**src/rtl/paddle_input_ctrl.sv**
```systemverilog
// Paddle input front end: sync + debounce both buttons, arbitrate on frame_tick, emit registered one-cycle move strobes (latency 1 from tick).
// No backpressure: strobes are fire-and-forget, ticks during a pulse are dropped. Optional double-pulse acceleration under PADDLE_ACCEL_EN.
module paddle_input_ctrl #(
    parameter int DEBOUNCE_CYCLES = 250000
`ifdef PADDLE_ACCEL_EN
    ,
    parameter int ACCEL_FRAMES    = 30
`endif
) (
    input  logic clk,
    input  logic rst,
    input  logic btn_up_raw,
    input  logic btn_down_raw,
    input  logic frame_tick,
    output logic move_up,
    output logic move_down,
    output logic up_held,
    output logic down_held
);

    localparam int               CNT_W   = $clog2(DEBOUNCE_CYCLES + 1);
    localparam logic [CNT_W-1:0] DB_LAST = CNT_W'(DEBOUNCE_CYCLES - 1);

    typedef enum logic [1:0] {
        DIR_NONE = 2'd0,
        DIR_UP   = 2'd1,
        DIR_DN   = 2'd2
    } dir_e;

    typedef enum logic [1:0] {
        IDLE   = 2'd0,
`ifdef PADDLE_ACCEL_EN
        PULSE2 = 2'd2,
`endif
        PULSE1 = 2'd1
    } state_e;

    logic [1:0] raw_w;
    logic [1:0] held_w;

    assign raw_w = {btn_down_raw, btn_up_raw};

    // Bit 0 is the up button, bit 1 the down button.
    for (genvar b = 0; b < 2; b++) begin : g_btn
        logic             sync1_q, sync2_q;
        logic             held_q, held_d;
        logic [CNT_W-1:0] cnt_q, cnt_d;

        always_comb begin
            held_d = held_q;
            cnt_d  = '0;
            if (sync2_q != held_q) begin
                if (cnt_q == DB_LAST) begin
                    held_d = ~held_q;
                end else begin
                    cnt_d = cnt_q + 1'b1;
                end
            end
        end

        always_ff @(posedge clk) begin
            if (rst) begin
                sync1_q <= 1'b0;
                sync2_q <= 1'b0;
                held_q  <= 1'b0;
                cnt_q   <= '0;
            end else begin
                sync1_q <= raw_w[b];
                sync2_q <= sync1_q;
                held_q  <= held_d;
                cnt_q   <= cnt_d;
            end
        end

        assign held_w[b] = held_q;
    end

    dir_e dir_w;

    always_comb begin
        dir_w = DIR_NONE;
        if (held_w[0] && !held_w[1]) begin
            dir_w = DIR_UP;
        end else if (held_w[1] && !held_w[0]) begin
            dir_w = DIR_DN;
        end
    end

`ifdef PADDLE_ACCEL_EN
    localparam int                HOLD_W   = $clog2(ACCEL_FRAMES + 1);
    localparam logic [HOLD_W-1:0] HOLD_MAX = HOLD_W'(ACCEL_FRAMES);

    dir_e              prev_dir_q, prev_dir_d;
    dir_e              dir_q, dir_d;
    logic [HOLD_W-1:0] hold_q, hold_d;
    logic              accel_q, accel_d;

    // hold_d already includes the current tick, so the Nth repeat of a direction accelerates.
    always_comb begin
        prev_dir_d = prev_dir_q;
        hold_d     = hold_q;
        if (frame_tick) begin
            prev_dir_d = dir_w;
            if (dir_w != DIR_NONE && dir_w == prev_dir_q) begin
                if (hold_q != HOLD_MAX) begin
                    hold_d = hold_q + 1'b1;
                end
            end else begin
                hold_d = '0;
            end
        end
    end
`endif

    state_e state_q, state_d;
    logic   move_up_q, move_up_d;
    logic   move_down_q, move_down_d;

    always_comb begin
        state_d     = state_q;
        move_up_d   = 1'b0;
        move_down_d = 1'b0;
`ifdef PADDLE_ACCEL_EN
        dir_d       = dir_q;
        accel_d     = accel_q;
`endif
        case (state_q)
            IDLE: begin
                if (frame_tick && dir_w != DIR_NONE) begin
                    state_d     = PULSE1;
                    move_up_d   = (dir_w == DIR_UP);
                    move_down_d = (dir_w == DIR_DN);
`ifdef PADDLE_ACCEL_EN
                    dir_d       = dir_w;
                    accel_d     = (hold_d == HOLD_MAX);
`endif
                end
            end
            PULSE1: begin
                state_d = IDLE;
`ifdef PADDLE_ACCEL_EN
                // Second pulse only if the debounced direction still matches the latched one.
                if (accel_q) begin
                    state_d     = PULSE2;
                    move_up_d   = (dir_q == DIR_UP) && (dir_w == dir_q);
                    move_down_d = (dir_q == DIR_DN) && (dir_w == dir_q);
                end
`endif
            end
`ifdef PADDLE_ACCEL_EN
            PULSE2: begin
                state_d = IDLE;
            end
`endif
            default: begin
                state_d = IDLE;
            end
        endcase
    end

    always_ff @(posedge clk) begin
        if (rst) begin
            state_q     <= IDLE;
            move_up_q   <= 1'b0;
            move_down_q <= 1'b0;
`ifdef PADDLE_ACCEL_EN
            dir_q       <= DIR_NONE;
            accel_q     <= 1'b0;
            prev_dir_q  <= DIR_NONE;
            hold_q      <= '0;
`endif
        end else begin
            state_q     <= state_d;
            move_up_q   <= move_up_d;
            move_down_q <= move_down_d;
`ifdef PADDLE_ACCEL_EN
            dir_q       <= dir_d;
            accel_q     <= accel_d;
            prev_dir_q  <= prev_dir_d;
            hold_q      <= hold_d;
`endif
        end
    end

    assign move_up   = move_up_q;
    assign move_down = move_down_q;
    assign up_held   = held_w[0];
    assign down_held = held_w[1];

endmodule

```
**config.mk**
```make
export PLATFORM = asap7
export DESIGN_NAME = paddle_input_ctrl
export DESIGN_NICKNAME = d
export VERILOG_FILES = /design/src/rtl/paddle_input_ctrl.sv
export SDC_FILE = /design/constraint.sdc
export NUM_CORES = 1
export LEC_CHECK = 0
export ABC_AREA = 1
export BUFFER_PORTS_ARGS = -buffer_cell BUFx2_ASAP7_75t_R
export CAP_MARGIN = 20
export CORE_UTILIZATION = 30
export CORNER = BC
export CTS_BUF_LIST = BUFx16f_ASAP7_75t_R
export CTS_CLUSTER_DIAMETER = 40
export DETAILED_ROUTE_END_ITERATION = 6
export GPL_TIMING_DRIVEN = 0
export HOLD_SLACK_MARGIN = 6.0
export PLACE_DENSITY_LB_ADDON = 0.25
export SYNTH_ARGS = -nofsm -noshare
export SYNTH_HDL_FRONTEND = slang
export SYNTH_SLANG_ARGS = --single-unit
export TNS_END_PERCENT = 100
```
**constraint.sdc**
```tcl
# times in ps, capacitances in fF
create_clock -name clk -period 540 [get_ports clk]
set_clock_uncertainty 20 [all_clocks]
set_input_delay 108 -clock clk [delete_from_list [all_inputs] [get_ports clk]]
set_output_delay 108 -clock clk [all_outputs]
set_load 1 [all_outputs]
```
# ---- Word level (Yosys, flattened, before mapping)
# Index checks and enable logic that the tools add are counted.
dict set report totals {
  wordCells 40
  reg_bits 45
  input_bits 5
}
dict set report op_classes {
  n_reduce_logical 13
  mux 2
  addsub 2
  eq_ne 6
  n_bitwise 6
}
# operator count
set op_table {}
lappend op_table {{adder 18 x 1 -> 18 bit (second input constant)} 2}
lappend op_table {{equality test 18 bit (second input constant)} 2}
lappend op_table {{OR reduction 3 bit} 3}
lappend op_table {{NOT 1 bit} 6}
lappend op_table {{two-way mux 2 bit} 2}
lappend op_table {{AND reduction 2 bit} 2}
lappend op_table {{logical AND 1 bit} 3}
lappend op_table {{equality test 2 x 1 -> 1 bit (second input constant)} 1}
lappend op_table {{equality test 2 bit (second input constant)} 1}
lappend op_table {{logical NOT 1 bit} 2}
lappend op_table {{logical NOT 2 bit} 1}
lappend op_table {{!= test 1 bit} 2}
lappend op_table {{nonzero test 2 bit} 1}
lappend op_table {{OR reduction 2 bit} 1}

# ---- Longest topological paths before layout
# Gate-level depths: netlist of the first run.
dict set report logic_depth {
  ltp_word 8
  mapped_depth 8
  depth_no_buf 7
}

# ---- Worst setup path after synthesis of the first run
# Ideal clock, no wire load.
dict set report synth_timing {
  path_kind {input to register}
  startpoint {input port rst}
  endpoint {register g_btn[0].cnt_q[10]}
  cell_stages 6
  t_required_ps 504.9
  arrival_ps 219.2
  path_buffers 1
  setup_slack_ps 285.7
  path_cell_list {INVx2 OA21x2 OA21x2 OAI21x1 BUFx12f AOI21x1}
}
dict set report synth_between {
  elab_chain_cells 1
}
# element line
set synth_rtl {}
lappend synth_rtl {{start, declared} 11} ;# input logic rst,
lappend synth_rtl {{OR reduction 3 bit (no line)} -}
lappend synth_rtl {{end signal, assigned} 71} ;# cnt_q <= cnt_d;
lappend synth_rtl {{end, declared} 47} ;# logic [CNT_W-1:0] cnt_q, cnt_d;
# No other way between the ends.
# A chain may end at the register's enable or synchronous reset.

# ---- Worst setup path after layout of the first run
dict set report layout_timing {
  startpoint {input port rst}
  endpoint {register g_btn[0].cnt_q[14]}
}
# The elaborated chain is that of the path after synthesis.

==> results of run 1 <==
cells in the final DEF (no fill, tap or decap):
| master | n |
|---|---|
| OAI21x1 | 10 |
| NOR2x2 | 7 |
| AND2x4 | 1 |
| XNOR2x2 | 3 |
| INVx2 | 1 |
| NAND3x1 | 12 |
| INVx1 | 34 |
| OR2x2 | 1 |
| NOR3x2 | 2 |
| AND3x1 | 6 |
| XOR2x2 | 8 |
| BUFx2 | 11 |
| NAND2x1 | 27 |
| BUFx12f | 1 |
| NAND2x2 | 5 |
| BUFx3 | 2 |
| NOR3x1 | 11 |
| AND2x2 | 16 |
| OA21x2 | 5 |
| AOI21x1 | 15 |
| AO21x1 | 9 |
| INVx3 | 1 |
| BUFx6f | 1 |
| AND4x1 | 2 |
| BUFx4f | 1 |
| BUFx16f | 7 |
| OR4x1 | 1 |
| NOR2x1 | 50 |
| DFFHQNx1 | 45 |
logic make-up after synthesis:
family          after synthesis  share of synthesized area, %
compound gates               39                          11.4
simple gates                141                          41.3
flops                        45                          35.6
xor+xnor                     11                          4.79
buf+inv                      43                          6.77
flip-flops by register name, summed over array words and instances, names as in the netlist:
register	cells
move_up	1
g_btn.sync1_q	2
state_q	1
down_held	1
g_btn.cnt_q	36
g_btn.sync2_q	2
move_down	1
up_held	1
metal layers:
metal | wire length [um] | up-vias
M1 | - | 897
M2 | 221 | 1019
M3 | 229 | 36
M4 | 14 | 11
M5 | 9 | 0
M6 | 0 | 0
M7 | 0 | -
stage by stage:
step                worst slack (ps)  utilization (%)  hold WS [ps]
detailed placement               252             33.4          12.9
CTS                              290             35.3          12.2
floorplan                        286                -          12.4
global route                     285             35.3          12.8
finish                           291             35.3          11.6
global placement                 253             33.4          12.8
final timing paths:
| path | cells after the start | endpoint | slack (ps) |
|---|---|---|---|
| min | 1 | g_btn[1].sync2_q | 12 |
| min reg2reg | 1 | g_btn[1].sync2_q | 12 |
| max | 7 | g_btn[0].cnt_q[14] | 291 |
| max reg2reg | 7 | g_btn[0].cnt_q[14] | 326 |
cell type report:
cell class	instances	area, um2	area share, %
clock inverters	1	0.0437	0.104
inverters	35	1.57	3.75
plain buffers	8	0.919	2.19
clock buffers	7	2.25	5.34
well taps	80	2.33	5.55
multi-input cells	191	21.2	50.5
flip-flops and latches	45	13.1	31.2
repair buffers	8	0.583	1.39
power groups by stage:
stage | Clock (W) | Sequential, W | Combinational, W
floorplan | 0 | 0.000131 | 0.00000438
global placement | 0 | 0.000131 | 0.00000556
detailed placement | 0 | 0.000131 | 0.00000559
CTS | 0.000174 | 0.000128 | 0.00000561
global route | 0.000178 | 0.000127 | 0.00000580
finish | 0.000172 | 0.000127 | 0.00000549
==> flow_metrics.tcl, run 1 <==
set metrics [dict create \
    status "completed" \
    grt.busiest_layer "M2" \
    syn2layout_area_growth_pct 14.1 \
    grt_pass1_vias 1954 \
    p_int_w 0.000247 \
    clkSinkCount 45 \
    cts_resized 0 \
    nFillCells 560 \
    max_stage_delay_ps 32 \
    yosysUniqueCellTypes 28 \
    slew_headroom_pct 74.5 \
    ys_ff_latch 45 \
    first_pass_iters 2 \
    die-height_um 13.1 \
    critical_path.top_delay_family "compound AO/OA/AOI/OAI gates" \
    insertion_delay_ps 33 \
    netlist_top_cells_area "DFFHQNx1 (36%), NOR2x1 (12%), NAND2x1 (6.4%)" \
    syn_nets 284 \
    synth_top_area_share_pct 35.6 \
    period_needed_ps 249 \
    cp.arrival_ps 250 \
    drv_cap 0 \
    wirelength_um 475 \
    cts_tree "done" \
    die_w_um 13.1 \
    ys_seq_area_share_pct 35.6 \
    worstPathMaxFanout 10 \
    ir_drop_v 0.00357 \
    grt_setup_unrepaired "false" \
    drc_errors 0 \
    hold_viol_final 0 \
    yosysTopAreaCell "DFFHQNx1" \
    die_area_um2 171 \
    p_sw_w 0.0000572 \
    postCtsHoldBufs 0 \
    wl_per_cell_um 1.27 \
    port_buffers 8 \
    viasPerCell 5.23 \
    drt_iter0_drc 15 \
    r2r_start "g_btn[0].cnt_q[0]" \
    seq_power_share_pct 41.8 \
    root_buffer "BUFx16f" \
    hpwlAfterDp_um 364 \
    globalRoutem2Util_pct 9.22 \
    path_clk_slew_ps 9 \
    grtUsagem4_pct 1.38 \
    period_share_pct 46.0 \
    cp_slowest_cell "OAI21x1" \
    fmax_mhz 4020 \
    ios 9 \
    htree_num_levels 2 \
    setup_viol_count_final 0 \
    setup_tns_ps 0 \
    grtUsageTotal_pct 3.90 \
    ys_warn_count 1 \
    p_clk_share_pct 56.4 \
    crit_path_end_kind "flip-flop" \
    start_kind "input port" \
    fin_cells 375 \
    synth_common_cells "NOR2x1 (50), DFFHQNx1 (45), INVx1 (33)" \
    crit_type "input port to flip-flop" \
    syn_area_um2 36.8 \
    grt_overflow 0 \
    crit_buf_inv 3 \
    cp-startpoint "rst" \
    nets 299 \
    cts_setup_buffers 0 \
    grt_max_degree 15 \
    min-delay-start "g_btn[1].sync1_q" \
    placed_cells 367 \
    required_ps 542 \
    diodes 0 \
    grtUsagem3_pct 7.37 \
    grt_pass1_wl_um 857 \
    syn_area_per_cell_um2 0.132 \
    yosysMostFrequentCell "NOR2x1" \
    swShare_pct 18.8 \
    ys_async_sr_fraction_pct 0 \
    drv_slew 0 \
    min_path_type "flip-flop to flip-flop" \
    ctsLongestPathBuffers 2 \
    ys.flop_type "DFFHQNx1" \
    synthCells 279 \
    via_count 1963 \
    drive_above_1_share_pct 24.7 \
    worst_pin_slew_ps 81.7 \
    crit_top_cell "OA21x2" \
    cts_made_buffers 5 \
    num_rows 40 \
    place_area_um2 39.7 \
    ant_nets 0 \
    p_leak_nw 24.8 \
    gp_congestion 0.486 \
    core_area_um2 119 \
    start_util_pct 30.9 \
    stdcell_area_um2 42.0 \
    power_density_nw_per_um2 7250 \
    critical_path.cell_chain "BUFx2, INVx2, OA21x2, OA21x2, OAI21x1, BUFx12f, AOI21x1" \
    p_total_w 0.000305 \
    p_comb_share_pct 1.8 \
]
No activity file was read; power rests on OpenSTA's default activity.
==> run 2: changes to the inputs <==
- ABC_AREA: 1 -> 0
- clock period: 540 -> 210 ps (I/O delays scaled with it)
==> run 2 against run 1 <==
Sequential power grew to 2.6 times the previous value. Global-route usage up 0.31 points. Power is 140% higher. Via count fell by 11%. Clock power increased by 130%. Non-clock buffer count is 9 higher. Critical endpoint is now g_btn[0].cnt_q[16].
==> flow_metrics.tcl, run 2 <==
set metrics [dict create \
    status "completed" \
    core_area_um2 95.0 \
    first_pass_iters 2 \
    nets 234 \
    power_density_nw_per_um2 21300 \
    drive_above_1_share_pct 34.3 \
    syn_area_um2 29.0 \
    required_ps 219 \
    regMostFlops "g_btn.cnt_q" \
    biggestRegsByFlops "g_btn.cnt_q: 36 flops, g_btn.sync1_q: 2 flops, g_btn.sync2_q: 2 flops" \
    via_count 1744 \
    p_leak_nw 22.0 \
    ff2ff_setup_slack_ps 3 \
    setup_viol_count_final 0 \
    die_area_um2 140 \
    ys_async_sr_fraction_pct 0 \
    num_rows 36 \
    cts_made_buffers 5 \
    drt_iter0_drc 25 \
    diodes 0 \
    r2r_start "g_btn[0].cnt_q[2]" \
    start_kind "flip-flop" \
    ys_warn_count 1 \
    drv_slew 0 \
    ir_drop_v 0.00672 \
    root_buffer "BUFx16f" \
    worst_pin_slew_ps 43.9 \
    ys_seq_area_share_pct 45.2 \
    yosysMostFrequentCell "DFFHQNx1" \
    stdcell_area_um2 34.7 \
    grt_setup_unrepaired "false" \
    worstReg2RegEnd "g_btn[0].cnt_q[16]" \
    port_buffers 8 \
    crit_path_end_kind "flip-flop" \
    grtUsageTotal_pct 4.21 \
    p_total_w 0.000740 \
    multi_input_area_um2 14.6 \
    cp.arrival_ps 215 \
    place_area_um2 31.8 \
    hpwlAfterDp_um 305 \
    r2r_cells 6 \
    syn_area_per_cell_um2 0.142 \
    cts_tree "done" \
    insertion_delay_ps 33 \
    slew_headroom_pct 86.3 \
    netlist_top_cells_area "DFFHQNx1 (45%), AND3x1 (6.6%), OAI21x1 (6.4%)" \
    yosysTopAreaCell "DFFHQNx1" \
    whs_ps 12.1 \
    syn2layout_area_growth_pct 19.4 \
    synth_common_cells "DFFHQNx1 (45), AND3x1 (22), OR3x1 (17)" \
    die-height_um 11.8 \
    yosysUniqueCellTypes 24 \
    worstPathMaxFanout 6 \
    grt_pass1_wl_um 756 \
    setup_tns_ps 0 \
    min-delay-start "rst" \
    largest_reg_flops 36 \
    grt_overflow 0 \
    drc_errors 0 \
    die_w_um 11.8 \
    syn_nets 210 \
    ctsLongestPathBuffers 2 \
    nFillCells 438 \
    drv_cap 0 \
    grt_max_degree 15 \
    htree_num_levels 2 \
    crit_type "flip-flop to flip-flop" \
    layout_commonest_cell "DFFHQNx1" \
    start_util_pct 30.5 \
    grt_pass1_vias 1692 \
    wl_per_cell_um 1.43 \
    ant_nets 0 \
    path_clk_slew_ps 9 \
    gp_congestion 0.513 \
    ios 9 \
    ys_ff_latch 45 \
    final_cell_mix "DFFHQNx1 (43), AND3x1 (22), OR3x1 (17), OAI21x1 (16)" \
    viasPerCell 5.77 \
    synthCells 205 \
    clkSinkCount 45 \
    min_path_type "input port to flip-flop" \
    ys.flop_type "DFFHQNx1" \
    regArea_um2 13.2 \
    min_path_cells 3 \
    period_share_pct 98.3 \
    period_needed_ps 207 \
    hold_viol_final 0 \
    fmax_mhz 4840 \
    min_to "g_btn[1].sync2_q" \
    wirelength_um 433 \
    synth_top_area_share_pct 45.2 \
    fin_cells 302 \
    placed_cells 285 \
]
==> run 2: changes by cell type after synthesis, moves of 6 or more <==
cell and delta:
AND3x1 +16, AO21x1 -7, AOI21x1 -15, INVx1 -20, NAND2x1 -15, NAND3x1 -11
NOR2x1 -42, NOR2x2 -7, NOR3x1 -10, OA211x2 +10, OAI21x1 +6, OR3x1 +17
OR4x1 +12
==> run 2: worst max-delay path, cell delays in order, from the launching register on <==
cell and delay (ps):
DFFHQNx1 43, OR4x1 29, BUFx3 16, OR4x1 27
OA31x2 24, BUFx6f 17, OA211x2 26
==> run 2: timing repair <==
action | CTS | global route
hold endpoints to repair | 5 | 0
cloned | 1 | 0
setup buffers | 5 | 0
hold buffers | 3 | 0
resized for setup | 3 | 1
setup endpoints to repair | 23 | 5
pin swaps | 1 | 0
==> run 2: worst max path at each step <==
stage,from,slack [ps],endpoint
after floorplan,g_btn[0].cnt_q[0],-10,g_btn[0].cnt_q[15]
after global placement,g_btn[0].cnt_q[0],-21,g_btn[0].cnt_q[15]
after detailed placement,g_btn[0].cnt_q[0],-22,g_btn[0].cnt_q[15]
after CTS,g_btn[1].cnt_q[15],2,g_btn[1].cnt_q[1]
after global routing,g_btn[0].cnt_q[2],0.07,g_btn[0].cnt_q[16]
final,g_btn[0].cnt_q[2],3,g_btn[0].cnt_q[16]
==> run 2: layer usage <==
metal	part of all wire, %	global-route usage [%]	wire (um)	up-vias
M7	0	0	0	-
M6	0	0	0	0
M5	2.1	1.51	9	0
M4	5.5	1.66	24	6
M3	45	7.47	193	47
M2	48	10.1	206	931
M1	-	-	-	760
==> run 2: area by class of cell <==
cell class	count	area share, %
Inverter	13	1.64
Clock buffer	6	5.55
Tap cell	72	6.06
Multi-Input combinational cell	139	42.2
Sequential cell	45	37.9
Timing Repair Buffer	17	3.79
Buffer	8	2.44
Clock inverter	2	0.379
==> run 2: through the flow <==
step           worst slack, ps  utilization, %
2_1_floorplan            -10.1               -
3_3_place_gp             -21.5            33.5
3_5_place_dp             -21.9            33.5
4_1_cts                   2.27            36.5
5_1_grt                 0.0694            36.5
6_report                  3.48            36.5
==> run 2: report_power, final <==
| group | internal [W] | switching [W] | total, W |
|---|---|---|---|
| Clock | 0.000263 | 0.000135 | 0.000399 |
| Combinational | 0.00000700 | 0.00000596 | 0.0000130 |
| Sequential | 0.000327 | 0.00000127 | 0.000328 |
| Total | 0.000597 | 0.000142 | 0.000740 |
==> run 2: cells by family after synthesis <==
kind of cell / count (synthesis) / share of synthesized area (%)
flops: 45 / 45.2
xor+xnor: 11 / 6.08
compound gates: 32 / 14.1
simple gates: 96 / 30.3
buf+inv: 21 / 4.37
==> run 3: changes to the inputs <==
- CORE_MARGIN: unset -> 1.5
==> run 3 against run 2 <==
Non-clock buffer count grew 2. Sequential power about the same. Flip-flop and latch count unchanged. Fmax decreased by 1.4%. Final cell count stayed put. Utilization increased by 0.87 points. First-iteration DRC count down 16%. Combinational power about the same. Critical path type unchanged. Largest cell class unchanged.
==> flow_metrics.tcl, run 3 (synthesis gave the netlist of run 2 again) <==
set metrics [dict create \
    cp-startpoint "g_btn[0].cnt_q[0]" \
    worstReg2RegEnd "g_btn[0].cnt_q[16]" \
    die_w_um 12.8 \
    cp_slowest_cell "DFFHQNx2" \
    largest_reg_flops 36 \
    grt_pass1_vias 1668 \
    worst_pin_slew_ps 44.0 \
    clkSinkCount 45 \
    start_kind "flip-flop" \
    hold_viol_final 0 \
    wl_per_cell_um 1.41 \
    wirelength_um 426 \
    top_layer "M5" \
    drt_iter0_drc 21 \
    min_path_type "input port to flip-flop" \
    worstPathMaxFanout 10 \
    first_pass_iters 4 \
    ctsLongestPathBuffers 2 \
    ff2ff_setup_slack_ps 0.5 \
    dr_wl_m4_um 22 \
    layout_commonest_cell "DFFHQNx1" \
    root_buffer "BUFx16f" \
    htree_num_levels 2 \
    r2r_cells 6 \
    min-delay-start "rst" \
    start_util_pct 31.4 \
    min_to "g_btn[0].sync2_q" \
    regMostFlops "g_btn.cnt_q" \
    required_ps 217 \
    p_leak_nw 22.0 \
    num_rows 35 \
    crit_path_end_kind "flip-flop" \
    setup_tns_ps 0 \
    period_share_pct 99.8 \
    die_area_um2 165 \
    grt_setup_unrepaired "true" \
    setup_slack_ps 0.519 \
    grt_overflow 0 \
    placed_cells 283 \
    whs_ps 11.7 \
    die-height_um 12.8 \
    period_needed_ps 209 \
    grtUsageTotal_pct 3.44 \
    cts_made_buffers 5 \
    crit_top_cell "OR4x1" \
    nets 236 \
    grt_max_degree 14 \
    critical_path.cell_chain "OR4x1, BUFx3, OR4x1, OA31x2, BUFx6f, OA211x2" \
    diodes 0 \
    grt_pass1_wl_um 735 \
    max_stage_delay_ps 42 \
    setup_viol_count_final 0 \
    drv_cap 0 \
    status "completed" \
    m3_length_um 188 \
    biggestRegsByFlops "g_btn.cnt_q: 36 flops, g_btn.sync1_q: 2 flops, g_btn.sync2_q: 2 flops" \
    ios 9 \
    gp_congestion 0.500 \
    drive_above_1_share_pct 34.5 \
    path_clk_slew_ps 9 \
    syn2layout_area_growth_pct 18.9 \
    drv_slew 0 \
    slew_headroom_pct 86.3 \
    fmax_mhz 4770 \
    drc_errors 0 \
    pre_cts_ws_ps -22.2 \
    power_density_nw_per_um2 20000 \
    cp.arrival_ps 217 \
    wl_m2_um 206 \
    via_count 1777 \
    viasPerCell 5.88 \
    min_path_cells 3 \
    ant_nets 0 \
    ir_drop_v 0.00673 \
    insertion_delay_ps 32 \
    port_buffers 8 \
    core_area_um2 92.4 \
    r2r_start "g_btn[0].cnt_q[0]" \
    final_cell_mix "DFFHQNx1 (43), AND3x1 (22), OR3x1 (17), OAI21x1 (16)" \
    crit_type "flip-flop to flip-flop" \
    cts_tree "done" \
    hpwlAfterDp_um 314 \
    fin_cells 302 \
]
run 3: through the flow:
step	instance area (um2)	total power, W	util [%]
floorplan	29.1	0.000344	-
global placement	31.8	0.000348	34.4
detailed placement	31.8	0.000347	34.4
CTS	34.2	0.000695	37.0
global route	34.5	0.000705	37.3
finish	34.5	0.000689	37.3
run 3: layout make-up:
type                            count  area, um2
Sequential cell                    45       13.2
Clock buffer                        5       1.60
Timing Repair Buffer               19       1.50
Tap cell                           70       2.04
Multi-Input combinational cell    139       14.6
Inverter                           13      0.569
Fill cell                         449       57.9
Clock inverter                      3      0.160
Buffer                              8      0.846
run 3: how the worst max path moves through the flow:
stage | to | slack [ps] | cells after the start
final | g_btn[0].cnt_q[16] | 0.5 | 6
after global routing | g_btn[0].cnt_q[16] | -4 | 6
after CTS | g_btn[0].cnt_q[15] | 0.8 | 6
after detailed placement | g_btn[0].cnt_q[15] | -22 | 6
after global placement | g_btn[0].cnt_q[16] | -21 | 6
after floorplan | g_btn[0].cnt_q[15] | -10 | 6
run 3: worst max-delay path, delay by kind of cell, from the launching register on:
family | cells | cell delay, ps
AND/OR/NAND/NOR | 2 | 57
flip-flops | 1 | 42
buffers and inverters | 2 | 34
AO/OA/AOI/OAI | 2 | 49
run 3: what timing repair did:
item | in CTS | in global routing
resized for setup | 3 | 1
setup buffers | 5 | 3
hold endpoints to repair | 5 | 0
pin swaps | 1 | 3
hold buffers | 3 | 0
setup endpoints to repair | 24 | 11
run 3: power breakdown:
group          switching [W]  internal (W)  total [W]
Sequential        0.00000129      0.000327   0.000329
Clock               0.000127      0.000221   0.000348
Combinational     0.00000586    0.00000708  0.0000129
run 3: layer usage:
layer / up-vias / track usage (%)
M7: - / 0
M4: 8 / 1.31
M6: 0 / 0
M5: 0 / 1.27
M1: 764 / -
M2: 951 / 8.43
M3: 54 / 5.94
